--- config.mk ---
export PLATFORM = ihp-sg13g2
export DESIGN_NAME = mem_lsu
export DESIGN_NICKNAME = d
export VERILOG_FILES = /design/src/rtl/lsu_pkg.sv /design/src/rtl/lsu_fifo.sv /design/src/rtl/mem_lsu.sv
export SDC_FILE = /design/constraint.sdc
export NUM_CORES = 1
export LEC_CHECK = 0
export ABC_AREA = 1
export BUFFER_PORTS_ARGS = -buffer_cell sg13g2_buf_4
export CAP_MARGIN = 10
export CORE_MARGIN = 20
export CORE_UTILIZATION = 61
export CTS_CLUSTER_DIAMETER = 100
export DETAILED_ROUTE_END_ITERATION = 12
export PLACE_DENSITY = 0.95
export SLEW_MARGIN = 25
export SYNTH_ARGS = -nofsm -noshare
export SYNTH_HDL_FRONTEND = slang
export SYNTH_SLANG_ARGS = --single-unit
--- constraint.sdc ---
create_clock -name CLK -period 3.35 [get_ports CLK]
set_input_delay 0.67 -clock CLK [delete_from_list [all_inputs] [get_ports CLK]]
set_output_delay 0.67 -clock CLK [all_outputs]
set_load 0.1 [all_outputs]
--- src/rtl/lsu_pkg.sv ---
// Shared types and defaults for the load/store unit.
// Holds the issue FSM state encoding, the request record and width defaults.
// No logic lives here.
package lsu_pkg;

  localparam int LSU_W         = 32;
  localparam int LSU_MEM_WORDS = 64;

  typedef enum logic [1:0] {
    IDLE  = 2'd0,
    ISSUE = 2'd1,
    HOLD  = 2'd2
  } lsu_state_e;

  typedef struct packed {
    logic             we;
    logic [LSU_W-1:0] addr;
    logic [LSU_W-1:0] wdata;
  } lsu_req_t;

endpackage

--- src/rtl/lsu_fifo.sv ---
// Purpose: generic DEPTH-entry request FIFO with a combinational head view.
// Latency: a push at edge t is visible at the head (and in count) after edge t.
// Backpressure: full/empty come from the registered count; caller never pushes when full or pops when empty.
module lsu_fifo #(
  parameter int DEPTH = 4,
  parameter int DW    = 65,
  localparam int AW   = $clog2(DEPTH)
) (
  input  logic          clk,
  input  logic          rst,
  input  logic          push,
  input  logic [DW-1:0] push_dat,
  input  logic          pop,
  output logic [DW-1:0] head_dat,
  output logic          full,
  output logic          empty,
  output logic [AW:0]   count
);

  logic [DW-1:0] store [DEPTH];
  logic [AW-1:0] wr_ptr;
  logic [AW-1:0] rd_ptr;

  // Pointers wrap naturally because DEPTH is a power of two; push+pop leaves count unchanged.
  always_ff @(posedge clk or posedge rst) begin
    if (rst) begin
      wr_ptr <= '0;
      rd_ptr <= '0;
      count  <= '0;
    end else begin
      if (push) wr_ptr <= wr_ptr + 1'b1;
      if (pop)  rd_ptr <= rd_ptr + 1'b1;
      case ({push, pop})
        2'b10:   count <= count + 1'b1;
        2'b01:   count <= count - 1'b1;
        default: count <= count;
      endcase
    end
  end

  // Entry storage carries no reset; validity is tracked entirely by count.
  always_ff @(posedge clk) begin
    if (push) store[wr_ptr] <= push_dat;
  end

  assign head_dat = store[rd_ptr];
  assign full     = (count == (AW+1)'(DEPTH));
  assign empty    = (count == '0);

endmodule

--- src/rtl/mem_lsu.sv ---
// Purpose: in-order load/store unit between a PE and a negedge-write, combinational-read memory.
// Latency: accept at edge t, issue during cycle t+1, response valid after edge t+2; 1 op/cycle sustained.
// Backpressure: req_ready = !full (no bypass); issue stalls while a held response is not taken (HOLD).
module mem_lsu
  import lsu_pkg::*;
#(
  parameter int DEPTH     = 4,
  parameter int MEM_WORDS = LSU_MEM_WORDS,
  parameter int W         = LSU_W
) (
  input  logic         CLK,
  input  logic         RST,
  input  logic         req_valid,
  output logic         req_ready,
  input  logic         req_we,
  input  logic [W-1:0] req_addr,
  input  logic [W-1:0] req_wdata,
  output logic         rsp_valid,
  input  logic         rsp_ready,
  output logic         rsp_is_ld,
  output logic         rsp_err,
  output logic [W-1:0] rsp_data,
  output logic [W-1:0] ld_addr,
  output logic [W-1:0] st_addr,
  output logic [W-1:0] data_out,
  output logic         write,
  input  logic [W-1:0] data_from_mem,
  output logic         busy
);

  localparam int CW = $clog2(DEPTH) + 1;
  localparam int DW = 2*W + 1;

  lsu_state_e     state, state_nxt;
  logic           push, pop, issue;
  logic           fifo_full, fifo_empty;
  logic [CW-1:0]  fifo_count;
  logic [DW-1:0]  head_dat;
  logic           head_we, head_oor;
  logic [W-1:0]   head_addr, head_wdata;

  assign req_ready = !fifo_full;
  assign push      = req_valid && req_ready;

  // Request record packed as {we, addr, wdata}, matching lsu_req_t field order.
  lsu_fifo #(.DEPTH(DEPTH), .DW(DW)) u_fifo (
    .clk      (CLK),
    .rst      (RST),
    .push     (push),
    .push_dat ({req_we, req_addr, req_wdata}),
    .pop      (pop),
    .head_dat (head_dat),
    .full     (fifo_full),
    .empty    (fifo_empty),
    .count    (fifo_count)
  );

  assign head_we    = head_dat[2*W];
  assign head_addr  = head_dat[2*W-1:W];
  assign head_wdata = head_dat[W-1:0];
  assign head_oor   = (head_addr >= W'(MEM_WORDS));

  // The head issues only when the response register is empty or being drained this cycle.
  assign issue = (state == ISSUE) && (!rsp_valid || rsp_ready);
  assign pop   = issue;

  // State register.
  always_ff @(posedge CLK or posedge RST) begin
    if (RST) state <= IDLE;
    else     state <= state_nxt;
  end

  // Next state: ISSUE stays put while entries remain after this pop (or one arrives).
  always_comb begin
    state_nxt = state;
    case (state)
      IDLE:    if (!fifo_empty) state_nxt = ISSUE;
      ISSUE: begin
        if (!issue)                                   state_nxt = HOLD;
        else if ((fifo_count > CW'(1)) || push)       state_nxt = ISSUE;
        else                                          state_nxt = IDLE;
      end
      HOLD:    if (rsp_ready) state_nxt = fifo_empty ? IDLE : ISSUE;
      default: state_nxt = IDLE;
    endcase
  end

  // Memory-side outputs; write is qualified by the actual issue so a stalled store never commits early.
  always_comb begin
    ld_addr  = '0;
    st_addr  = '0;
    data_out = '0;
    write    = 1'b0;
    if ((state == ISSUE) && !head_oor) begin
      if (head_we) begin
        st_addr  = head_addr;
        data_out = head_wdata;
        write    = issue;
      end else begin
        ld_addr  = head_addr;
      end
    end
  end

  // Response register: load on issue, clear when taken and nothing new issues.
  always_ff @(posedge CLK or posedge RST) begin
    if (RST) begin
      rsp_valid <= 1'b0;
      rsp_is_ld <= 1'b0;
      rsp_err   <= 1'b0;
      rsp_data  <= '0;
    end else if (issue) begin
      rsp_valid <= 1'b1;
      rsp_is_ld <= !head_we;
      rsp_err   <= head_oor;
      rsp_data  <= head_oor ? '0 : (head_we ? head_wdata : data_from_mem);
    end else if (rsp_ready) begin
      rsp_valid <= 1'b0;
    end
  end

  assign busy = !fifo_empty || rsp_valid;

endmodule

Yosys cells after proc, flatten, opt, wreduce, memory -nomap -nowiden
Memory sizes are Yosys's and may differ from the RTL's.
Cells that the tools add are included.
{"block": "op_classes", "n_reduce_logical": 16, "eq_ne": 7, "addsub": 4, "bitwise": 0, "shift": 0, "n_mul": 0, "muxes": 21, "order_cmp": 2, "div_mod_pow": 0}
{"cell": "32-bit two-way mux", "n": 8}
{"cell": "32-bit by 7-bit greater-or-equal comparator with 1-bit output (second input constant)", "n": 1}
{"cell": "1-bit two-way mux", "n": 8}
{"cell": "2-bit two-way mux", "n": 3}
{"cell": "2-bit one-hot mux with 3 select lines", "n": 1}
{"cell": "3-bit one-hot mux with 2 select lines", "n": 1}
{"cell": "1-bit zero test", "n": 5}
{"cell": "2-bit by 1-bit adder with 2-bit output (second input constant)", "n": 2}
{"cell": "2-bit by 1-bit equality test with 1-bit output (second input constant)", "n": 2}
{"cell": "2-bit equality test (second input constant)", "n": 2}
{"cell": "2-bit inequality test (second input constant)", "n": 2}
{"cell": "2-bit nonzero test", "n": 2}
{"cell": "3-bit by 1-bit adder with 3-bit output (second input constant)", "n": 1}
{"cell": "3-bit equality test (second input constant)", "n": 1}
{"cell": "3-bit by 1-bit > comparator with 1-bit output (second input constant)", "n": 1}
{"cell": "1-bit logical AND", "n": 3}
{"cell": "3-bit zero test", "n": 1}
{"cell": "1-bit logical OR", "n": 3}
{"cell": "3-bit by 1-bit subtractor with 3-bit output (second input constant)", "n": 1}
{"cell": "2-bit zero test", "n": 1}
{"cell": "2-bit AND reduction", "n": 1}
{"block": "totals", "regBits": 44, "mem_count": 1, "ramBits": 260, "word_cells": 59, "in_bits": 101, "romBits": 0, "latchBits": 0, "output_inout_bits": 134}
{"name": "u_fifo.store", "words": 4, "width": 65, "rd": 1, "rd_clocked_by_memory_dff": 0, "wr": 1, "line_no": "lsu_fifo.sv:20", "rtl": "logic [DW-1:0] store [DEPTH];"}

Logic depth before layout (Yosys ltp)
Gate-level depths: netlist of the first run.
{"block": "depth", "ltp_word": 7, "depth_mapped": 13, "depth_no_buf": 11}

Modules after synthesis
From an unflattened synthesis of the first run, not the netlist that was laid out.
{"block": "unflattened", "hier_cells": 1731, "area_unflattened_um2": 27200.8}
{"module": "lsu_fifo", "n_inst": 1, "area_each_um2": 22490.7, "cells_per_inst": 1323}
{"module": "mem_lsu", "n_inst": 1, "area_each_um2": 4710.2, "cells_per_inst": 408}

Worst setup path before layout of the first run
No wires, ideal clock.
{"block": "synth_timing", "path_kind": "flip-flop to output port", "startpoint": "register u_fifo.rd_ptr[0]", "endpoint": "output port ld_addr[0]", "slack_ns": 1.158, "arrival_time_ns": 1.522, "n_path_buf": 3, "required_time_ns": 2.680, "stages_incl_launch_ff": 14, "path_cell_list": "dfrbpq_1 > buf_16 > inv_8 > nor2_2 > nand2_2 > nor3_2 > nand2_1 > nand2_1 > nand2_2 > nand2_2 > buf_8 > buf_8 > nand3_1 > nor2b_1"}
{"block": "synth_via", "elab_chain_len": 5}
{"element": "start, declared", "line_no": "lsu_fifo.sv:22", "rtl": "logic [AW-1:0] rd_ptr;"}
{"element": "start signal, assigned", "line_no": "lsu_fifo.sv:32", "rtl": "if (pop) rd_ptr <= rd_ptr + 1'b1;"}
{"element": "memory 4 x 65 bit (*)"}
{"element": "32-bit by 7-bit greater-or-equal comparator with 1-bit output", "line_no": "mem_lsu.sv:61", "rtl": "assign head_oor = (head_addr >= W'(MEM_WORDS));"}
{"element": "1-bit zero test", "line_no": "mem_lsu.sv:94", "rtl": "if ((state == ISSUE) && !head_oor) begin"}
{"element": "1-bit logical AND", "line_no": "mem_lsu.sv:94"}
{"element": "32-bit two-way mux (*)", "line_no": "mem_lsu.sv:94"}
{"element": "end, declared", "line_no": "mem_lsu.sv:23", "rtl": "output logic [W-1:0] ld_addr,"}
Mark *: on every way between the ends. The rest lies on a longest branch, timed or not.

Worst setup path after layout of the first run
{"block": "layout_timing", "startpoint": "register u_fifo.rd_ptr[0]", "endpoint": "output port data_out[19]"}
{"block": "layout_via", "elab_chain_len": 5}
{"element": "memory 4 x 65 bit (*)"}
{"element": "32-bit by 7-bit greater-or-equal comparator with 1-bit output", "line_no": "mem_lsu.sv:61"}
{"element": "1-bit zero test", "line_no": "mem_lsu.sv:94"}
{"element": "1-bit logical AND", "line_no": "mem_lsu.sv:94"}
{"element": "32-bit two-way mux (*)", "line_no": "mem_lsu.sv:94"}
{"element": "end, declared", "line_no": "mem_lsu.sv:25", "rtl": "output logic [W-1:0] data_out,"}
Marked as above.

==> flow_summary.json, run 1 <==
{
  "die-area_um2": 61500,
  "ant_nets": 0,
  "hold_viol_final": 0,
  "io_buffers": 182,
  "dpl_worst_slack_ns": 0.914,
  "setup_tns_ns": 0,
  "area_growth_pct": 21.9,
  "grt_pass1_vias": 12300,
  "hold_buffers": 0,
  "crit_fanout": 8,
  "critPathSlowestCell": "dfrbpq_1",
  "die_w_um": 248,
  "cts_buffers": 47,
  "cts_tree": "done",
  "first_pass_iters": 5,
  "slowest_delay_ns": 0.34,
  "grt_first_pass_wirelength_mm": 87.8,
  "arrival_ns": 2.10,
  "finish.utilization_pct": 75.8,
  "hold_depth": 2,
  "worstMarginPinSlew_ns": 0.504,
  "layout-drive-gt1-share_pct": 14.8,
  "ys_seq_area_share_pct": 56.4,
  "grt.total_usage_pct": 12.1,
  "antenna_cells": 0,
  "fp.dieH_um": 248,
  "initial_utilization_pct": 62.2,
  "skew_ns": 0.00524,
  "start_kind": "flop",
  "syn-instance-count": 1588,
  "setup_viol": 0,
  "min_period_ns": 2.77,
  "finalWorstSetupSlack_ns": 0.583,
  "vias": 12400,
  "grt_max_degree": 9,
  "crit_type": "flop to output port",
  "ys_warn_count": 1,
  "tap_cells": 0,
  "peakVddDrop_v": 0.0150,
  "cp_top_family": "simple AND/OR/NAND/NOR gates",
  "reg2reg_depth": 12,
  "crit_buf_inv": 4,
  "wl_per_cell_um": 27.1,
  "power_density_nw_per_um2": 435,
  "p_total_mw": 14.0,
  "post-cts-setup-buffer-count": 0,
  "antenna_found_initial": 0,
  "cts_max_level": 3,
  "instances_no_fill": 2120,
  "fin_crit_sh_pct": 82.6,
  "maxCapViolations": 0,
  "critPathMostFrequentCell": "nand2_2",
  "dp.cells": 2071,
  "yosysUniqueCellTypes": 29,
  "ios": 235,
  "cts_buffer_depth": 3,
  "status": "complete, no violations",
  "synth.avg_cell_area_um2": 16.6,
  "slew_headroom_pct": 79.9,
  "endpoint_kind": "output port",
  "critical_path_required_ns": 2.68,
  "via_per_inst": 5.83,
  "ctsResizeCount": 0,
  "clock_latency_ns": 0.31,
  "final_area_um2": 32200,
  "synth_area_um2": 26400,
  "placed_cell_area_um2": 30100,
  "crit_cells": 13,
  "cts_sinks": 304,
  "grt_overflow_total": 0,
  "routabilityCongestion": 0.572,
  "fmax_ghz": 0.361,
  "reg2reg_slack_ns": 1.18,
  "rsz0062_at_grt": "no",
  "drc_errors": 0,
  "crit_chain": "inv_8, nor2_2, nand2_2, nor3_2, nand2_1, nand2_1, nand2_2, nand2_2, nand2_2, buf_1, buf_1, nor2_2, buf_4",
  "dp_hpwl_mm": 41.6,
  "synth.ff_latch_count": 304,
  "ys.flop_type": "dfrbpq_1",
  "wirelength_mm": 57.5,
  "final-max-slew-violation-count": 0,
  "clk_pin_slew_ns": 0.03,
  "fin_nets": 2221,
  "min-delay-path-class": "flop to flop",
  "core_area_um2": 42400,
  "rows": 54,
  "hold_ws_ns": 0.288,
  "drv_fanout": 0,
  "root_buffer": "buf_8",
  "p_leak_nw": 906,
  "drtIter0Drc": 957
}
layout by cell type, fill, tap and decap left out, types with 13 or more instances in the layout:
master and count:
inv_1 128, buf_1 142, buf_16 40, nor2b_1 16, a21oi_1 25, nand2_2 21
nor2_2 40, nor2_1 47, dfrbpq_1 304, nand2_1 420, buf_4 182, a22oi_1 78
tiehi 260, tielo 52, nand3_1 13, o21ai_1 302
routing by layer:
| layer | wire length (µm) | track usage, % |
|---|---|---|
| Metal3 | 23900 | 17.6 |
| Metal5 | 57 | 0 |
| Metal2 | 30200 | 31.9 |
| Metal4 | 3380 | 0.582 |
kinds of logic (layout without fill, tap and decap cells):
logic type | after synthesis | after routing | share of synthesized area (%)
simple gates | 575 | 575 | 17.1
compound gates | 416 | 416 | 15.0
flops | 304 | 304 | 56.4
buf+inv | 287 | 509 | 11.2
xor+xnor | 4 | 4 | 0.220
other cells | 2 | 312 | 0.0550
power by group:
group	switching (mW)	internal [mW]
registers	0.551	6.96
logic	2.40	1.11
clock network	1.04	1.93
path summary, 6_finish.rpt:
path | start | endpoint
setup / recovery | u_fifo.rd_ptr[0]$_DFFE_PP0P_ | data_out[19]
hold / removal | u_fifo.store[3][43]$_DFFE_PP_ | u_fifo.store[3][43]$_DFFE_PP_
setup reg to reg | u_fifo.rd_ptr[1]$_DFFE_PP0P_ | rsp_data[27]$_DFFE_PP0P_
hold reg to reg | u_fifo.store[3][43]$_DFFE_PP_ | u_fifo.store[3][43]$_DFFE_PP_
max in group asynchronous | RST | rsp_err$_DFFE_PP0P_
min in group asynchronous | RST | rsp_data[26]$_DFFE_PP0P_
cells in the mapped netlist, types with 2 or more instances:
cell type	count	share of area, %
nand2_1	420	12
dfrbpq_1	304	56
o21ai_1	302	10
inv_1	128	2.6
a22oi_1	78	3.2
buf_8	56	5.0
buf_1	54	1.5
nor2_1	47	1.3
nor2_2	40	1.6
buf_2	32	1.1
a21oi_1	25	0.86
nand2_2	21	0.87
nor2b_1	16	0.55
nand3_1	13	0.45
a21oi_2	11	0.60
buf_4	10	0.55
nand2b_1	6	0.21
nor3_1	6	0.21
inv_4	3	0.12
xnor2_1	3	0.16
and2_1	2	0.069
inv_2	2	0.055
nand3b_1	2	0.096
nor3_2	2	0.12
layout make-up:
class	instances	area [µm²]
inverters	134	762
flip-flops and latches	304	14900
repair buffers	326	3690
clock buffers	49	2030
multi-input cells	995	8530
tie cells	312	2260
fillers	1613	10300
worst min-delay path: cells and delay by family, from the launching register on:
kind / cells / cell delay [ns]
flip-flops: 1 / 0.17
AND/OR/NAND/NOR: 1 / 0.04
AO/OA/AOI/OAI: 1 / 0.04
sequential cells by signal, summed over array words and instances, names as in the netlist:
register	cells
u_fifo.rd_ptr	2
u_fifo.store	260
state	2
rsp_err	1
u_fifo.wr_ptr	2
rsp_is_ld	1
rsp_valid	1
rsp_data	32
u_fifo.count	3
Power figures use the tool's default switching activity.
==> run 2: changes to the inputs <==
--- a/config.mk
+++ b/config.mk
@@ -9,10 +9,10 @@
 export BUFFER_PORTS_ARGS = -buffer_cell sg13g2_buf_4
 export CAP_MARGIN = 10
 export CORE_MARGIN = 20
-export CORE_UTILIZATION = 61
+export CORE_UTILIZATION = 57
 export CTS_CLUSTER_DIAMETER = 100
 export DETAILED_ROUTE_END_ITERATION = 12
-export PLACE_DENSITY = 0.95
+export PLACE_DENSITY = 0.93
 export SLEW_MARGIN = 25
 export SYNTH_ARGS = -nofsm -noshare
 export SYNTH_HDL_FRONTEND = slang
==> constraint.sdc (replaced) <==
create_clock -name CLK -period 2.6 [get_ports CLK]
set_input_delay 0.52 -clock CLK [delete_from_list [all_inputs] [get_ports CLK]]
set_output_delay 0.52 -clock CLK [all_outputs]
set_load 0.1 [all_outputs]
==> run 2 against run 1 <==
Count of clock-buffer cells in the layout did not move. Global-route usage shrank 0.69 points. Clock power increased by 29%. Final area up 0.13%. Non-clock buffer count increased by 3. Routed wire length up 0.88%. Clock skew grew 0.0021 ns. Sequential share of layout area is 0.054 points lower. Critical path depth shrank 3. Register-to-register slack got worse by 0.38 ns. Total power increased by 29%. Worst hold slack improved by 0.00061 ns. Largest power group unchanged.
==> flow_summary.json, run 2 (same netlist as run 1, synthesis figures left out) <==
{
  "layout_commonest_cell": "nand2_1",
  "drv_fanout": 0,
  "critical_path_required_ns": 2.08,
  "cts_sinks": 304,
  "rsz0062_at_grt": "no",
  "hold_ws_ns": 0.288,
  "grt_overflow_total": 0,
  "status": "complete, no violations",
  "clock_latency_ns": 0.31,
  "routabilityCongestion": 0.576,
  "p_switching_mw": 5.12,
  "hold_buffers": 0,
  "antenna_found_initial": 0,
  "power_density_nw_per_um2": 560,
  "cts_tree": "done",
  "cts_max_level": 3,
  "root_buffer": "buf_8",
  "slew_headroom_pct": 79.1,
  "endpoint_kind": "output port",
  "hold_viol_final": 0,
  "cts_buffers": 47,
  "drc_errors": 0,
  "io_buffers": 182,
  "ios": 235,
  "sw_frac_of_total_pct": 28.4,
  "area_growth_pct": 22.0,
  "peakVddDrop_v": 0.0168,
  "cts_buffer_depth": 3,
  "rows": 56,
  "grt_first_pass_wirelength_mm": 87.7,
  "fmax_ghz": 0.408,
  "post-cts-setup-buffer-count": 0,
  "fin_nets": 2224,
  "critPathMostFrequentCell": "buf_2",
  "initial_utilization_pct": 58.0,
  "top_register": "u_fifo.store",
  "clk_pin_slew_ns": 0.03,
  "worstMarginPinSlew_ns": 0.524,
  "tap_cells": 0,
  "core_area_um2": 45500,
  "fin_crit_sh_pct": 94.3,
  "setup_tns_ns": 0,
  "via_per_inst": 5.87,
  "drtIter0Drc": 904,
  "die_w_um": 255,
  "slowest_delay_ns": 0.23,
  "min-delay-path-class": "flop to flop",
  "layout-drive-gt1-share_pct": 15.3,
  "reg2reg_depth": 11,
  "wl_per_cell_um": 27.3,
  "grt_max_degree": 9,
  "setup_viol": 0,
  "critPathSlowestCell": "dfrbpq_1",
  "power_frac_comb_pct": 24.8,
  "crit_start": "u_fifo.rd_ptr[1]$_DFFE_PP0P_",
  "largest_reg_flops": 260,
  "skew_ns": 0.00733,
  "ant_nets": 0,
  "vias": 12500,
  "layout_common_cells": "nand2_1, dfrbpq_1, o21ai_1",
  "min_period_ns": 2.45,
  "wirelength_mm": 58.0,
  "reg2reg_slack_ns": 0.80,
  "antenna_cells": 0,
  "crit_fanout": 8,
  "first_pass_iters": 5,
  "final-max-slew-violation-count": 0,
  "endpoint": "st_addr[0]",
  "reg_top3": "u_fifo.store (260), rsp_data (32), u_fifo.count (3)",
  "maxCapViolations": 0,
  "crit_chain": "inv_2, nor2_2, buf_2, buf_2, buf_1, a22oi_1, nand2_1, nand3_1, nor2b_1, buf_4",
  "p_clk_share_pct": 21.2,
  "die-area_um2": 65100,
  "timing.rr.end": "rsp_data[30]$_DFFE_PP0P_",
  "grt.total_usage_pct": 11.4,
  "grt_pass1_vias": 12400,
  "crit-reg2reg-launch": "u_fifo.rd_ptr[0]$_DFFE_PP0P_",
  "crit_type": "flop to output port",
  "start_kind": "flop",
  "arrival_ns": 1.93,
  "p_total_mw": 18.0,
  "pwr-share-seq_pct": 53.9,
  "fp.dieH_um": 255,
  "p_int_mw": 12.9,
  "dp_hpwl_mm": 43.1,
  "p_leak_nw": 1090
}
## run 2: cell count changes in the layout (fill, tap and decap cells not counted)
cell      change
buf_1         -7
buf_2        +10
dfrbpq_1      -1
dfrbpq_2      +1
## run 2: timing repair
item | 4_1_cts | 5_1_grt
endpoints found under the setup margin | 0 | 24
hold endpoints to repair | 0 | 0
gates resized for setup | 0 | 5
## run 2: critical path: cells and delay by family, from the launching register on
family	cells	cell delay [ns]
buffers and inverters	5	0.79
AOI/OAI and AO/OA	1	0.09
and+or+nand+nor	4	0.50
DFF	1	0.23
## run 2: metal layers
metal / vias up / GRT usage [%] / wire length, µm
Metal3: 624 / 16.7 / 23800
Metal2: 5724 / 29.8 / 30200
Metal4: 20 / 0.694 / 3940
Metal5: - / 0 / 87
Metal1: 6102 / - / -
## run 2: power groups by stage
stage	combinational (mW)	clock, mW	sequential, mW
global route	4.94	3.99	9.83
floorplan	3.67	0	9.50
CTS	4.39	3.83	9.71
global placement	4.00	0	9.65
finish	4.47	3.83	9.72
detailed placement	4.24	0	9.72
## run 2: area by class of cell
class                      count  area, µm²
clock buffer                  49       2030
multi-input combinational    995       8530
timing repair buffer         329       3730
sequential                   304      14900
inverter                     134        762
tie                          312       2260
fill                        1902      13300
## run 2: metrics by stage
stage	setup slack (ns)	std cells	util, %	cell area (µm²)
after floorplan	0.558	1898	-	28600
after global placement	0.489	2074	66.3	30200
after detailed placement	0.397	2074	66.3	30200
after CTS	0.0111	2123	70.7	32200
after global routing	0.0243	2123	70.8	32200
final	0.148	2123	70.8	32200
## run 2: how the worst min path moves through the flow
stage                             startpoint                       endpoint  cells past startpoint
2_1_floorplan  u_fifo.store[1][42]$_DFFE_PP_  u_fifo.store[1][42]$_DFFE_PP_                      2
5_1_grt         u_fifo.store[2][6]$_DFFE_PP_   u_fifo.store[2][6]$_DFFE_PP_                      2
3_5_place_dp   u_fifo.store[0][43]$_DFFE_PP_  u_fifo.store[0][43]$_DFFE_PP_                      2
6_report       u_fifo.store[1][61]$_DFFE_PP_  u_fifo.store[1][61]$_DFFE_PP_                      2
3_3_place_gp   u_fifo.store[0][63]$_DFFE_PP_  u_fifo.store[0][63]$_DFFE_PP_                      2
4_1_cts        u_fifo.store[0][43]$_DFFE_PP_  u_fifo.store[0][43]$_DFFE_PP_                      2
